$ cat src/rtl/ula_sequencial_pkg.sv
// Shared definitions for the sequential ALU slice.
// Contents: ISA opcode map, FSM state type, and a helper that flags the
// opcodes executed by the iterative multiply/divide engine.
package ula_pkg;

    localparam logic [4:0] OP_MOV  = 5'b00010;
    localparam logic [4:0] OP_ADD  = 5'b00100;
    localparam logic [4:0] OP_SUB  = 5'b00101;
    localparam logic [4:0] OP_MUL  = 5'b00110;
    localparam logic [4:0] OP_DIV  = 5'b00111;
    localparam logic [4:0] OP_AND  = 5'b01000;
    localparam logic [4:0] OP_NAND = 5'b01001;
    localparam logic [4:0] OP_OR   = 5'b01010;
    localparam logic [4:0] OP_XOR  = 5'b01011;
    localparam logic [4:0] OP_CMP  = 5'b01100;
    localparam logic [4:0] OP_NOT  = 5'b01101;
    localparam logic [4:0] OP_BEQ  = 5'b01111;
    localparam logic [4:0] OP_BGT  = 5'b10000;
    localparam logic [4:0] OP_BLT  = 5'b10001;
    localparam logic [4:0] OP_BGE  = 5'b10010;
    localparam logic [4:0] OP_BLE  = 5'b10011;

    typedef enum logic [1:0] {
        ST_IDLE = 2'd0,
        ST_ITER = 2'd1,
        ST_DONE = 2'd2
    } ula_estado_t;

    function automatic logic is_iterativo(input logic [4:0] opcode);
        return (opcode == OP_MUL) || (opcode == OP_DIV);
    endfunction

endpackage

$ cat src/rtl/ula_sequencial_if.sv
// Handshake bundle between the control unit (master) and the ALU (slave).
//   in_valid/in_ready   : request handshake, opcode + operands ride with it
//   out_valid/out_ready : result handshake, resultado/data_uc/div_zero ride with it
interface ula_sequencial_if #(
    parameter int unsigned WIDTH = 16
);
    logic                   in_valid;
    logic                   in_ready;
    logic [4:0]             opcode;
    logic [WIDTH-1:0]       operando1;
    logic [WIDTH-1:0]       operando2;
    logic                   out_valid;
    logic                   out_ready;
    logic [2*WIDTH-1:0]     resultado;
    logic                   data_uc;
    logic                   div_zero;

    modport master (
        output in_valid, opcode, operando1, operando2, out_ready,
        input  in_ready, out_valid, resultado, data_uc, div_zero
    );

    modport slave (
        input  in_valid, opcode, operando1, operando2, out_ready,
        output in_ready, out_valid, resultado, data_uc, div_zero
    );
endinterface

$ cat src/rtl/ula_sequencial_mul_div.sv
// Iterative multiply/divide engine, one step per cycle, WIDTH steps.
//   clk_i, rst_i   : clock, synchronous active-high reset
//   start_i        : load operands and begin (is_div_i selects divide)
//   op_a_i, op_b_i : multiplicand/multiplier or dividend/divisor
//   done_o         : high in the cycle whose edge performs the last step
//   produto_o      : 2*WIDTH product; quociente_o/resto_o : divide results
// hi/lo/b registers are shared: MUL uses {hi,lo} as the right-shifting
// partial product (lo starts as multiplier), DIV uses hi as remainder and
// lo as dividend shifting out / quotient shifting in.
module ula_mul_div #(
    parameter int unsigned WIDTH = 16,
    parameter int unsigned CNT_W = $clog2(WIDTH + 1)
) (
    input  logic               clk_i,
    input  logic               rst_i,
    input  logic               start_i,
    input  logic               is_div_i,
    input  logic [WIDTH-1:0]   op_a_i,
    input  logic [WIDTH-1:0]   op_b_i,
    output logic               done_o,
    output logic [2*WIDTH-1:0] produto_o,
    output logic [WIDTH-1:0]   quociente_o,
    output logic [WIDTH-1:0]   resto_o
);
    localparam logic [CNT_W-1:0] ULTIMO = CNT_W'(WIDTH - 1);

    logic [WIDTH-1:0] hi_q, hi_d, lo_q, lo_d, b_q;
    logic [CNT_W-1:0] cnt_q, cnt_d;
    logic             busy_q, busy_d, is_div_q;
    logic [WIDTH:0]   soma, desloc, tentativa;

    assign soma      = {1'b0, hi_q} + (lo_q[0] ? {1'b0, b_q} : '0);
    assign desloc    = {hi_q, lo_q[WIDTH-1]};
    assign tentativa = desloc - {1'b0, b_q};

    always_comb begin
        hi_d   = hi_q;
        lo_d   = lo_q;
        cnt_d  = cnt_q;
        busy_d = busy_q;
        if (start_i) begin
            hi_d   = '0;
            lo_d   = op_a_i;
            cnt_d  = '0;
            busy_d = 1'b1;
        end else if (busy_q) begin
            cnt_d = cnt_q + CNT_W'(1);
            if (cnt_q == ULTIMO) begin
                busy_d = 1'b0;
            end
            if (is_div_q) begin
                // Borrow out of the trial subtraction means "restore".
                if (!tentativa[WIDTH]) begin
                    hi_d = tentativa[WIDTH-1:0];
                    lo_d = {lo_q[WIDTH-2:0], 1'b1};
                end else begin
                    hi_d = desloc[WIDTH-1:0];
                    lo_d = {lo_q[WIDTH-2:0], 1'b0};
                end
            end else begin
                {hi_d, lo_d} = {soma, lo_q[WIDTH-1:1]};
            end
        end
    end

    always_ff @(posedge clk_i) begin
        if (rst_i) begin
            hi_q     <= '0;
            lo_q     <= '0;
            b_q      <= '0;
            cnt_q    <= '0;
            busy_q   <= 1'b0;
            is_div_q <= 1'b0;
        end else begin
            hi_q   <= hi_d;
            lo_q   <= lo_d;
            cnt_q  <= cnt_d;
            busy_q <= busy_d;
            if (start_i) begin
                b_q      <= op_b_i;
                is_div_q <= is_div_i;
            end
        end
    end

    assign done_o      = busy_q && (cnt_q == ULTIMO);
    assign produto_o   = {hi_q, lo_q};
    assign quociente_o = lo_q;
    assign resto_o     = hi_q;

endmodule

$ cat src/rtl/ula_sequencial.sv
// Multi-cycle ALU with valid/ready handshakes on request and result.
//   clock, reset : clock, synchronous active-high reset
//   bus (slave)  : in_valid/in_ready/opcode/operando1/operando2 request,
//                  out_valid/out_ready/resultado/data_uc/div_zero result
// The FSM enters DONE on the accept edge (or the last engine step); the
// result registers and out_valid are written on the first edge spent in
// DONE, which gives the one-cycle / WIDTH+1-cycle result latency.
module ula_sequencial
    import ula_pkg::*;
#(
    parameter int unsigned WIDTH = 16,
    parameter int unsigned CNT_W = $clog2(WIDTH + 1)
) (
    input  logic             clock,
    input  logic             reset,
    ula_sequencial_if.slave  bus
);
    ula_estado_t        state_q, state_d;
    logic [4:0]         opcode_q;
    logic [WIDTH-1:0]   op1_q, op2_q;
    logic               out_valid_q;
    logic [2*WIDTH-1:0] resultado_q, resultado_d;
    logic               data_uc_q, data_uc_d, div_zero_q, div_zero_d;

    logic               accept, div_zero_in, eng_start, eng_done, captura;
    logic [2*WIDTH-1:0] eng_produto;
    logic [WIDTH-1:0]   eng_quo, eng_resto;
    logic [WIDTH:0]     soma, dif;
    logic               neg1, zero1, a_maior, a_menor;

    assign accept      = bus.in_valid && (state_q == ST_IDLE);
    assign div_zero_in = (bus.opcode == OP_DIV) && (bus.operando2 == '0);
    assign eng_start   = accept && is_iterativo(bus.opcode) && !div_zero_in;
    assign captura     = (state_q == ST_DONE) && !out_valid_q;

    ula_mul_div #(
        .WIDTH (WIDTH),
        .CNT_W (CNT_W)
    ) u_mul_div (
        .clk_i       (clock),
        .rst_i       (reset),
        .start_i     (eng_start),
        .is_div_i    (bus.opcode == OP_DIV),
        .op_a_i      (bus.operando1),
        .op_b_i      (bus.operando2),
        .done_o      (eng_done),
        .produto_o   (eng_produto),
        .quociente_o (eng_quo),
        .resto_o     (eng_resto)
    );

    always_comb begin
        state_d = state_q;
        case (state_q)
            ST_IDLE: if (accept) begin
                state_d = (is_iterativo(bus.opcode) && !div_zero_in) ? ST_ITER : ST_DONE;
            end
            ST_ITER: if (eng_done) state_d = ST_DONE;
            ST_DONE: if (out_valid_q && bus.out_ready) state_d = ST_IDLE;
            default: state_d = ST_IDLE;
        endcase
    end

    assign soma    = {1'b0, op1_q} + {1'b0, op2_q};
    assign dif     = {1'b0, op1_q} - {1'b0, op2_q};
    assign neg1    = op1_q[WIDTH-1];
    assign zero1   = (op1_q == '0);
    assign a_maior = $signed(op1_q) > $signed(op2_q);
    assign a_menor = $signed(op1_q) < $signed(op2_q);

    always_comb begin
        resultado_d = '0;
        data_uc_d   = 1'b0;
        div_zero_d  = 1'b0;
        case (opcode_q)
            OP_MOV:  resultado_d = {{WIDTH{1'b0}}, op1_q};
            OP_ADD:  resultado_d = {{(WIDTH-1){1'b0}}, soma};
            OP_SUB:  resultado_d = {{(WIDTH-1){1'b0}}, dif};
            OP_MUL:  resultado_d = eng_produto;
            OP_DIV: begin
                if (op2_q == '0) begin
                    resultado_d = {op1_q, {WIDTH{1'b1}}};
                    div_zero_d  = 1'b1;
                end else begin
                    resultado_d = {eng_resto, eng_quo};
                end
            end
            OP_AND:  resultado_d = {{WIDTH{1'b0}}, op1_q & op2_q};
            OP_NAND: resultado_d = {{WIDTH{1'b0}}, ~(op1_q & op2_q)};
            OP_OR:   resultado_d = {{WIDTH{1'b0}}, op1_q | op2_q};
            OP_XOR:  resultado_d = {{WIDTH{1'b0}}, op1_q ^ op2_q};
            OP_NOT:  resultado_d = {{WIDTH{1'b0}}, ~op1_q};
            OP_CMP: begin
                if (a_maior)      resultado_d = {{(2*WIDTH-1){1'b0}}, 1'b1};
                else if (a_menor) resultado_d = '1;
            end
            OP_BEQ:  data_uc_d = zero1;
            OP_BGT:  data_uc_d = !neg1 && !zero1;
            OP_BLT:  data_uc_d = neg1;
            OP_BGE:  data_uc_d = !neg1;
            OP_BLE:  data_uc_d = neg1 || zero1;
            default: ;
        endcase
    end

    always_ff @(posedge clock) begin
        if (reset) begin
            state_q     <= ST_IDLE;
            opcode_q    <= '0;
            op1_q       <= '0;
            op2_q       <= '0;
            out_valid_q <= 1'b0;
            resultado_q <= '0;
            data_uc_q   <= 1'b0;
            div_zero_q  <= 1'b0;
        end else begin
            state_q <= state_d;
            if (accept) begin
                opcode_q <= bus.opcode;
                op1_q    <= bus.operando1;
                op2_q    <= bus.operando2;
            end
            if (captura) begin
                resultado_q <= resultado_d;
                data_uc_q   <= data_uc_d;
                div_zero_q  <= div_zero_d;
                out_valid_q <= 1'b1;
            end else if (out_valid_q && bus.out_ready) begin
                out_valid_q <= 1'b0;
            end
        end
    end

    assign bus.in_ready  = (state_q == ST_IDLE);
    assign bus.out_valid = out_valid_q;
    assign bus.resultado = resultado_q;
    assign bus.data_uc   = data_uc_q;
    assign bus.div_zero  = div_zero_q;

endmodule

$ cat src/flat_wrapper.sv
// flat-port wrapper written by rule: the top's interface ports become plain ports
module ula_sequencial_flat import ula_pkg::*;
#(
    parameter int unsigned WIDTH = 16,
    parameter int unsigned CNT_W = $clog2(WIDTH + 1)
)
  (clock, reset, bus_in_valid, bus_opcode, bus_operando1, bus_operando2, bus_out_ready, bus_in_ready, bus_out_valid, bus_resultado, bus_data_uc, bus_div_zero);
  ula_sequencial_if #(.WIDTH(WIDTH)) bus_i ();
  input  logic clock;
  input  logic reset;
  input wire logic [$bits(bus_i.in_valid)-1:0] bus_in_valid;
  input wire logic [$bits(bus_i.opcode)-1:0] bus_opcode;
  input wire logic [$bits(bus_i.operando1)-1:0] bus_operando1;
  input wire logic [$bits(bus_i.operando2)-1:0] bus_operando2;
  input wire logic [$bits(bus_i.out_ready)-1:0] bus_out_ready;
  output wire logic [$bits(bus_i.in_ready)-1:0] bus_in_ready;
  output wire logic [$bits(bus_i.out_valid)-1:0] bus_out_valid;
  output wire logic [$bits(bus_i.resultado)-1:0] bus_resultado;
  output wire logic [$bits(bus_i.data_uc)-1:0] bus_data_uc;
  output wire logic [$bits(bus_i.div_zero)-1:0] bus_div_zero;
  assign bus_i.in_valid = bus_in_valid;
  assign bus_i.opcode = bus_opcode;
  assign bus_i.operando1 = bus_operando1;
  assign bus_i.operando2 = bus_operando2;
  assign bus_i.out_ready = bus_out_ready;
  assign bus_in_ready = bus_i.in_ready;
  assign bus_out_valid = bus_i.out_valid;
  assign bus_resultado = bus_i.resultado;
  assign bus_data_uc = bus_i.data_uc;
  assign bus_div_zero = bus_i.div_zero;
  ula_sequencial #(.WIDTH(WIDTH), .CNT_W(CNT_W)) u_core (.clock(clock), .reset(reset), .bus(bus_i));
endmodule
$ cat config.mk
export PLATFORM = ihp-sg13g2
export DESIGN_NAME = ula_sequencial_flat
export DESIGN_NICKNAME = d
export VERILOG_FILES = /design/src/rtl/ula_sequencial_pkg.sv /design/src/rtl/ula_sequencial_if.sv /design/src/rtl/ula_sequencial_mul_div.sv /design/src/rtl/ula_sequencial.sv /design/src/flat_wrapper.sv
export SDC_FILE = /design/constraint.sdc
export NUM_CORES = 1
export LEC_CHECK = 0
export ABC_AREA = 1
export BUFFER_PORTS_ARGS = -buffer_cell sg13g2_buf_2
export CAP_MARGIN = 10
export CORE_MARGIN = 17
export CORE_UTILIZATION = 49
export CTS_CLUSTER_DIAMETER = 120
export DETAILED_ROUTE_END_ITERATION = 6
export HOLD_SLACK_MARGIN = 0.1
export PLACE_DENSITY = 0.66
export SETUP_SLACK_MARGIN = 0.02
export SYNTH_ARGS = -nofsm -noshare
export SYNTH_HDL_FRONTEND = slang
export SYNTH_SLANG_ARGS = --single-unit
$ cat constraint.sdc
create_clock -name clock -period 3.5 [get_ports clock]
set_input_delay 0.875 -clock clock [delete_from_list [all_inputs] [get_ports clock]]
set_output_delay 0.875 -clock clock [all_outputs]
set_load 0.05 [all_outputs]
==> key figures, run 1 <==
STA
  – Max Slew Vio Count: 0
  – RSZ-0062 raised after global routing: no
  – Worst setup margin: about 0.69 ns
  – Endpoints failing hold: 0
  – Least-Margin Pin Slew: approximately 0.45 ns
  – Fin Hold WS: 0.311 ns
  – Minimum clock period: 2.81 ns
  – Sum Neg Setup Slack: 0 ns
  – Clock skew: 0.00645 ns
  – Fmax: 356 MHz
  – Max-fanout violation count: 1
  – Normalized max-slew margin: 82.0%
  – Tcrit/Tclk final: 80.4%
  – Finish-stage setup viols: 0

Critical path
  – Flop2flop setup slack: 0.69 ns
  – Slowest stage cell on the critical path: dfrbpq_1
  – Crit Path Max Fanout: 8
  – Crit path depth: 29
  – Critical path endpoint category: flop
  – Crit path max-delay family: simple AND/OR/NAND/NOR gates
  – Worst EP required: 3.74 ns
  – Worst r2r path cells: 29
  – Kind of critical path: flop to flop
  – WP buf/inv: 2
  – Worst path max stage delay: 0.33 ns
  – Worst reg2reg path endpoint: u_core.bus.resultado[29]$_SDFFE_PP0P_
  – Most used cell, CP: nand2_2
  – Worst R2R Start: u_core.op1_q[1]$_SDFFE_PP0P_
  – Worst Path Arrival: 3.05 ns
  – CP Capture Point: u_core.bus.resultado[29]$_SDFFE_PP0P_
  – Crit path from: u_core.op1_q[1]$_SDFFE_PP0P_
  – CP startpoint kind: flop

Clock network
  – CTS tree: done
  – Post-CTS sizing: 0
  – Post-CTS setup buffers: 0
  – Clock-pin slew on the worst setup and hold paths: roughly 0.02 ns
  – Max clock buf depth: 3
  – CTS Hold Bufs: 0
  – Num CTS Buffers: 49
  – Clock sinks: 129
  – Worst-skew pair later-pin latency: 0.37 ns
  – CTS H-tree depth: 5
  – CTS root buf: buf_8

Routing
  – Pre-antenna DRT Iters: 5
  – Vias per cell: 6.15
  – Antenna-violating nets left: 0
  – WL per Instance: between 20 and 30 um
  – DR WL Metal4: ~2600 um
  – Drt initial violations: 681
  – Via Count: 10.2k
  – DR top layer: Metal5
  – Detailed Route WL: 44,200 um
  – Metal2 WL: 20,200 um
  – Drt drc: 0
  – DR WL Metal3: 21,300 um

Cells and area
  – Commonest cells after routing, fill and taps aside: nand2_1, inv_1, a21oi_1
  – Share of cells above drive strength 1: about an eighth
  – N_diodes: 0
  – Fin nets: ~1.7k
  – Most common cell after layout, fill and taps aside: nand2_1
  – Filler Cell Count: approximately 2.1k
  – Area growth, synth to finish: 14.2%

Die
  – Starting Density: around half
  – Core area: about 36,000 um^2
  – Number of top-level pins: between 70 and 80
  – Well Taps: 0
  – Row cnt: 50
  – Die Ht: 225 um
  – Die area: 50,800 um^2
  – Die width: between 200 and 250 um

Synth
  – Synthesized area: 17,900 um^2
  – Avg Inst Size Synth: 12.6 um^2
  – Sequential share of the synthesized area: 35.2%
  – Top FF cell, synth: dfrbpq_1
  – Register bit count reported by yosys: 129
  – Mapped Cells: 1,419
  – Distinct cells, synth: 35
  – YS warnings: 1

Status
  – Violated checks: max-fanout violations
  – Status: complete, but fails checks

Place
  – HPWL after detailed placement: 35,700 um
  – RePlAce Congestion: 0.532
  – Port Buf Inserts: between 70 and 80
  – DP Worst Slack: 0.588 ns

Pwr
  – Lkg Pwr: 1060 nW
  – Pwr Density: 310 nW/um^2
  – VDD IR max: around 9.6 mV
  – Pwr Total: 6.35 mW

GRT
  – First-pass GRT wire length: 68,200 um
  – Tot GR Track Use: 11.6%
  – Largest net degree at the start of global routing: 17
  – Total gr overflow: 0
  – Vias in the first global route: 10.1k
  – Initial antenna violation count: 0

Min path
  – Worst Hold Class: flop to flop

Run
  – Max-cap check violation count: 0
-- stage by stage --
| stage | cells | area [um^2] | utilization (%) |
|---|---|---|---|
| after floorplan | 1547 | 18900 | - |
| after global placement | 1611 | 19000 | 52.5 |
| after detailed placement | 1611 | 19000 | 52.5 |
| after CTS | 1661 | 20500 | 56.7 |
| after global routing | 1661 | 20500 | 56.7 |
| final | 1661 | 20500 | 56.7 |
-- power by group --
group,total (mW),internal (mW),switching (mW)
registers,2.61,2.39,0.212
logic,1.82,0.547,1.27
clock network,1.92,1.35,0.569
-- final cells by class --
class | count | area, um^2 | area share [%]
timing repair buffer | 163 | 1320 | 6.45
clock inverter | 1 | 5.44 | 0.0266
inverter | 171 | 947 | 4.62
multi-input combinational | 1019 | 9450 | 46.1
clock buffer | 49 | 1500 | 7.34
tie | 129 | 936 | 4.57
sequential | 129 | 6320 | 30.9
-- worst min path at each step --
stage / from / endpoint / cells past startpoint
after CTS: u_core.u_mul_div.quociente_o[12]$_SDFFE_PP0P_ / u_core.u_mul_div.quociente_o[12]$_SDFFE_PP0P_ / 2
after detailed placement: u_core.u_mul_div.quociente_o[12]$_SDFFE_PP0P_ / u_core.u_mul_div.quociente_o[12]$_SDFFE_PP0P_ / 2
after global placement: u_core.u_mul_div.cnt_q[4]$_SDFFE_PP0P_ / u_core.u_mul_div.cnt_q[4]$_SDFFE_PP0P_ / 2
final: u_core.u_mul_div.quociente_o[12]$_SDFFE_PP0P_ / u_core.u_mul_div.quociente_o[12]$_SDFFE_PP0P_ / 2
after floorplan: u_core.u_mul_div.cnt_q[4]$_SDFFE_PP0P_ / u_core.u_mul_div.cnt_q[4]$_SDFFE_PP0P_ / 2
after global routing: u_core.u_mul_div.quociente_o[12]$_SDFFE_PP0P_ / u_core.u_mul_div.quociente_o[12]$_SDFFE_PP0P_ / 2
-- Yosys cell counts, drive strengths merged (26+ instances only) --
| master | n | area [um^2] |
|---|---|---|
| a21oi | 179 | 1750 |
| a22oi | 40 | 434 |
| nor4 | 26 | 283 |
| o21ai | 122 | 1110 |
| nor3 | 39 | 354 |
| nand3 | 68 | 617 |
| buf | 99 | 1220 |
| xnor2 | 27 | 392 |
| nor2 | 122 | 918 |
| nand4 | 32 | 348 |
| inv | 171 | 947 |
| nand2b | 33 | 321 |
| nand2 | 263 | 2070 |
| dfrbpq | 129 | 6320 |
-- state kept, by name, summed over array words and instances (netlist names) --
signal                        count
u_core.bus.resultado             32
u_core.op1_q                     16
u_core.op2_q                     16
u_core.u_mul_div.b_q             16
u_core.u_mul_div.quociente_o     16
u_core.u_mul_div.resto_o         16
u_core.opcode_q                   5
u_core.u_mul_div.cnt_q            5
u_core.state_q                    2
u_core.bus.data_uc                1
u_core.bus.div_zero               1
u_core.bus.out_valid              1
u_core.u_mul_div.busy_q           1
u_core.u_mul_div.is_div_q         1
-- per-layer routing --
layer / up-vias / GRT usage (%)
Metal5: - / 0.0204
Metal4: 13 / 0.464
Metal3: 368 / 20.1
Metal2: 4631 / 26.5
Metal1: 5206 / -
-- kinds of logic (layout without fill, tap and decap cells) --
| kind of cell | count (synthesis) | in the layout | synth area share, % |
|---|---|---|---|
| other cells | 1 | 129 | 0.0405 |
| flops | 129 | 129 | 35.2 |
| simple gates | 616 | 616 | 29.3 |
| xor+xnor | 36 | 36 | 2.91 |
| mux | 2 | 2 | 0.202 |
| compound gates | 365 | 365 | 20.3 |
| buf+inv | 270 | 384 | 12.1 |
-- worst reg2reg max path, delay by kind of cell, from the launching register on --
family                 cells  stage delay [ns]
AOI/OAI and AO/OA          5             0.41
buffers and inverters      2             0.43
DFF                        1             0.33
and+or+nand+nor           22             1.51
(Power assumes the default switching activity.)
==> run 2, diff against run 1 <==
--- a/config.mk
+++ b/config.mk
@@ -5,7 +5,7 @@
 export SDC_FILE = /design/constraint.sdc
 export NUM_CORES = 1
 export LEC_CHECK = 0
-export ABC_AREA = 1
+export ABC_AREA = 0
 export BUFFER_PORTS_ARGS = -buffer_cell sg13g2_buf_2
 export CAP_MARGIN = 10
 export CORE_MARGIN = 17
@@ -13,7 +13,7 @@
 export CTS_CLUSTER_DIAMETER = 120
 export DETAILED_ROUTE_END_ITERATION = 6
 export HOLD_SLACK_MARGIN = 0.1
-export PLACE_DENSITY = 0.66
+export PLACE_DENSITY = 0.68
 export SETUP_SLACK_MARGIN = 0.02
 export SYNTH_ARGS = -nofsm -noshare
 export SYNTH_HDL_FRONTEND = slang
==> constraint.sdc (replaced) <==
create_clock -name clock -period 2.5 [get_ports clock]
set_input_delay 0.625 -clock clock [delete_from_list [all_inputs] [get_ports clock]]
set_output_delay 0.625 -clock clock [all_outputs]
set_load 0.05 [all_outputs]
==> run 2 against run 1 <==
  * Sequential power increased by 15%
  * The flow still finishes with violations (max-fanout violations)
  * Global-route usage increased by 0.14 points
  * Largest power group unchanged
  * Worst setup slack got worse by 0.44 ns
==> key figures, run 2 <==
Status
  – Status: complete, but fails checks
  – Violated checks: max-fanout violations

Place
  – RePlAce Congestion: 0.554 (+4.1%)
  – HPWL after detailed placement: 41,300 um (+16%)
  – Port Buf Inserts: 76 (unchanged)
  – DP Worst Slack: 0.334 ns (-0.254 ns)

Critical path
  – Slowest stage cell on the critical path: dfrbpq_1
  – Most used cell, CP: a221oi_1
  – Kind of critical path: flop to flop
  – Worst EP required: 2.74 ns (-1.00 ns)
  – Crit Path Max Fanout: 8 (unchanged)
  – Worst path max stage delay: 0.28 ns (-0.05 ns)
  – Worst Path Arrival: 2.50 ns (-0.55 ns)
  – Critical path endpoint category: flop
  – CP startpoint kind: flop
  – Crit-path cells: nand2b_1 > a221oi_1 > or4_1 > a221oi_1 > nor4_2 > a221oi_1 > or3_1 > mux2_1 > buf_1 > a21oi_1 > mux2_1 > o21ai_1

Routing
  – DR top layer: Metal5
  – WL per Instance: 27.7 um (+4.3%)
  – Metal2 WL: 22,200 um (+10%)
  – Detailed Route WL: 51,500 um (+16%)
  – Via Count: 12.0k (+17%)
  – Pre-antenna DRT Iters: 5 (unchanged)
  – Antenna-violating nets left: 0 (unchanged)
  – Drt drc: 0 (unchanged)
  – DR WL Metal4: 3370 um (+31%)
  – Drt initial violations: 1,041 (+53%)
  – DR WL Metal3: 25,700 um (+20%)
  – Vias per cell: 6.47 (+5.2%)

Min path
  – Worst Hold Class: flop to flop

Die
  – Die Ht: 239 um (+6.1%)
  – Die width: 239 um (+6.1%)
  – Core area: 41,000 um^2 (+13%)
  – Number of top-level pins: 77 (unchanged)
  – Die area: 57,200 um^2 (+13%)
  – Row cnt: 53 (+6.0%)
  – Well Taps: 0 (unchanged)
  – Starting Density: 50.3% (+0.64 points)

STA
  – Tcrit/Tclk final: 90.1% (+9.7 points)
  – Endpoints failing hold: 0 (unchanged)
  – Least-Margin Pin Slew: 0.447 ns (-0.00498 ns)
  – Worst setup margin: 0.248 ns (-0.439 ns)
  – Max Slew Vio Count: 0 (unchanged)
  – Max-fanout violation count: 1 (unchanged)
  – Finish-stage setup viols: 0 (unchanged)
  – Minimum clock period: 2.25 ns (-0.561 ns)
  – Fmax: 444 MHz (+25%)
  – Sum Neg Setup Slack: 0 ns (unchanged)
  – Normalized max-slew margin: 82.2% (+0.20 points)
  – Clock skew: 0.00879 ns (+0.00235 ns)
  – RSZ-0062 raised after global routing: no

Cells and area
  – Largest register FFs: 32 (unchanged)
  – FF+latch area: 6320 um^2 (unchanged)
  – Area of the multi-input gates: 11,800 um^2 (+25%)
  – Fin nets: 1,897 (+11%)
  – Filler Cell Count: 2,417 (+13%)
  – N_diodes: 0 (unchanged)
  – Most common cell after layout, fill and taps aside: nand2_1
  – Area growth, synth to finish: 11.4%
  – Commonest cells after routing, fill and taps aside: nand2_1, a21oi_1, buf_1
  – Share of cells above drive strength 1: 7.82% (-5.1 points)

Synth
  – Post-synthesis mux area share: 1.06% (+0.85 points)
  – Largest family of logic cells by synthesized area: simple AND/OR/NAND/NOR gates
  – Avg Inst Size Synth: 12.9 um^2 (+2.3%)
  – Sequential share of the synthesized area: 30.7% (-4.6 points)
  – Simple-gate share of the synthesized area: 26.4% (-2.9 points)
  – Share of the synthesized area in the top cell type: 30.7% (-4.6 points)
  – Most common cell in the synthesized netlist: nand2_1
  – Cell taking the most area after synthesis: dfrbpq_1
  – YS warnings: 1 (unchanged)
  – XOR/XNOR Fraction of Synth Area: 5.14% (+2.2 points)
  – Area contributors post-synth: dfrbpq_1, a21oi_1, nand2_1
  – Synth cell count leaders: nand2_1, a21oi_1, nor2_1, dfrbpq_1, o21ai_1
  – Synthesized area: 20,600 um^2 (+15%)
  – Register bit count reported by yosys: 129 (unchanged)
  – Distinct cells, synth: 39 (+11%)
  – Mapped Cells: 1,594 (+12%)
  – Top FF cell, synth: dfrbpq_1
  – Complex-gate fraction of the synthesized area: 24.5% (+4.2 points)

GRT
  – Total gr overflow: 0 (unchanged)
  – Vias in the first global route: 11.8k (+17%)
  – Initial antenna violation count: 0 (unchanged)
  – First-pass GRT wire length: 78,600 um (+15%)
  – Largest net degree at the start of global routing: 17 (unchanged)
  – Tot GR Track Use: 11.7% (+0.14 points)

Pwr
  – Sequential share of power: 45.3% (+4.3 points)
  – Net Sw Frac: 22.5% (-9.8 points)
  – Switching power total: 1.50 mW (-27%)
  – VDD IR max: 6.24 mV (-35%)
  – Combinational Power Share: 13.7% (-15 points)
  – Clk network pwr share: 41.0% (+11 points)
  – Internal power: 5.14 mW (+20%)
  – Pwr Density: 289 nW/um^2 (-6.8%)
  – Lkg Pwr: 1210 nW (+15%)

Clock network
  – Worst-skew pair later-pin latency: 0.38 ns (about the same)
  – Max clock buf depth: 3 (unchanged)
  – Num CTS Buffers: 49 (unchanged)
  – Clock-pin slew on the worst setup and hold paths: 0.03 ns (about the same)
  – Post-CTS setup buffers: 0 (unchanged)
  – Post-CTS sizing: 0 (unchanged)
  – CTS tree: done
  – CTS Hold Bufs: 0 (unchanged)
  – CTS H-tree depth: 5 (unchanged)
  – CTS root buf: buf_8
  – Clock sinks: 129 (unchanged)

Run
  – Max-cap check violation count: 0 (unchanged)
-- run 2: routing by layer --
metal   vias up  global-route usage [%]
Metal1     6014                       -
Metal2     5446                    26.1
Metal3      522                    20.9
Metal4       22                   0.428
Metal5        -                  0.0782
-- run 2: area by class of cell --
cell class	instances	area share [%]
Multi-Input combinational cell	1215	51.3
Sequential cell	129	27.5
Timing Repair Buffer	252	8.67
Clock buffer	49	6.55
Tie cell	129	4.08
Inverter	80	1.90
Clock inverter	1	0.0237
-- run 2: cells by family (layout without fill, tap and decap cells) --
kind of cell | after synthesis | count (layout)
compound gates | 486 | 486
xor+xnor | 73 | 73
buf+inv | 249 | 382
flops | 129 | 129
mux | 12 | 12
other cells | 1 | 129
simple gates | 644 | 644
-- run 2: path summary, 6_finish.rpt --
path / start / to / slack [ns] / cells past startpoint
worst max-delay path: u_core.u_mul_div.b_q[1]$_SDFFE_PP0P_ / u_core.u_mul_div.resto_o[4]$_SDFFE_PP0P_ / 0.25 / 12
worst min-delay path: u_core.bus.resultado[7]$_SDFFE_PP0P_ / u_core.bus.resultado[7]$_SDFFE_PP0P_ / 0.30 / 2
worst max register to register: u_core.u_mul_div.b_q[1]$_SDFFE_PP0P_ / u_core.u_mul_div.resto_o[4]$_SDFFE_PP0P_ / 0.25 / 12
worst min register to register: u_core.bus.resultado[7]$_SDFFE_PP0P_ / u_core.bus.resultado[7]$_SDFFE_PP0P_ / 0.30 / 2
-- run 2: critical path, delay by kind of cell (launching register included) --
family,cells,cell delay (ns)
AND/OR/NAND/NOR,4,0.73
AO/OA/AOI/OAI,5,0.63
multiplexers,2,0.33
flip-flops,1,0.28
buffers and inverters,1,0.16
-- run 2: through the flow --
| step | cells | hold WS [ns] | power (mW) | utilization (%) | cell area [um^2] |
|---|---|---|---|---|---|
| 5_1_grt | 1855 | 0.315 | 6.87 | 56.1 | 23000 |
| 3_3_place_gp | 1805 | 0.288 | 3.90 | 52.4 | 21500 |
| 6_report | 1855 | 0.299 | 6.64 | 56.1 | 23000 |
| 4_1_cts | 1855 | 0.304 | 6.64 | 56.1 | 23000 |
| 2_1_floorplan | 1722 | 0.309 | 3.71 | - | 21500 |
| 3_5_place_dp | 1805 | 0.296 | 3.92 | 52.4 | 21500 |
-- run 2: power groups by stage --
stage | clock network, mW | logic (mW) | registers, mW
after floorplan | 0 | 0.639 | 3.07
after global placement | 0 | 0.879 | 3.02
after detailed placement | 0 | 0.891 | 3.03
after CTS | 2.73 | 0.897 | 3.01
after global routing | 2.85 | 0.999 | 3.02
final | 2.72 | 0.911 | 3.01
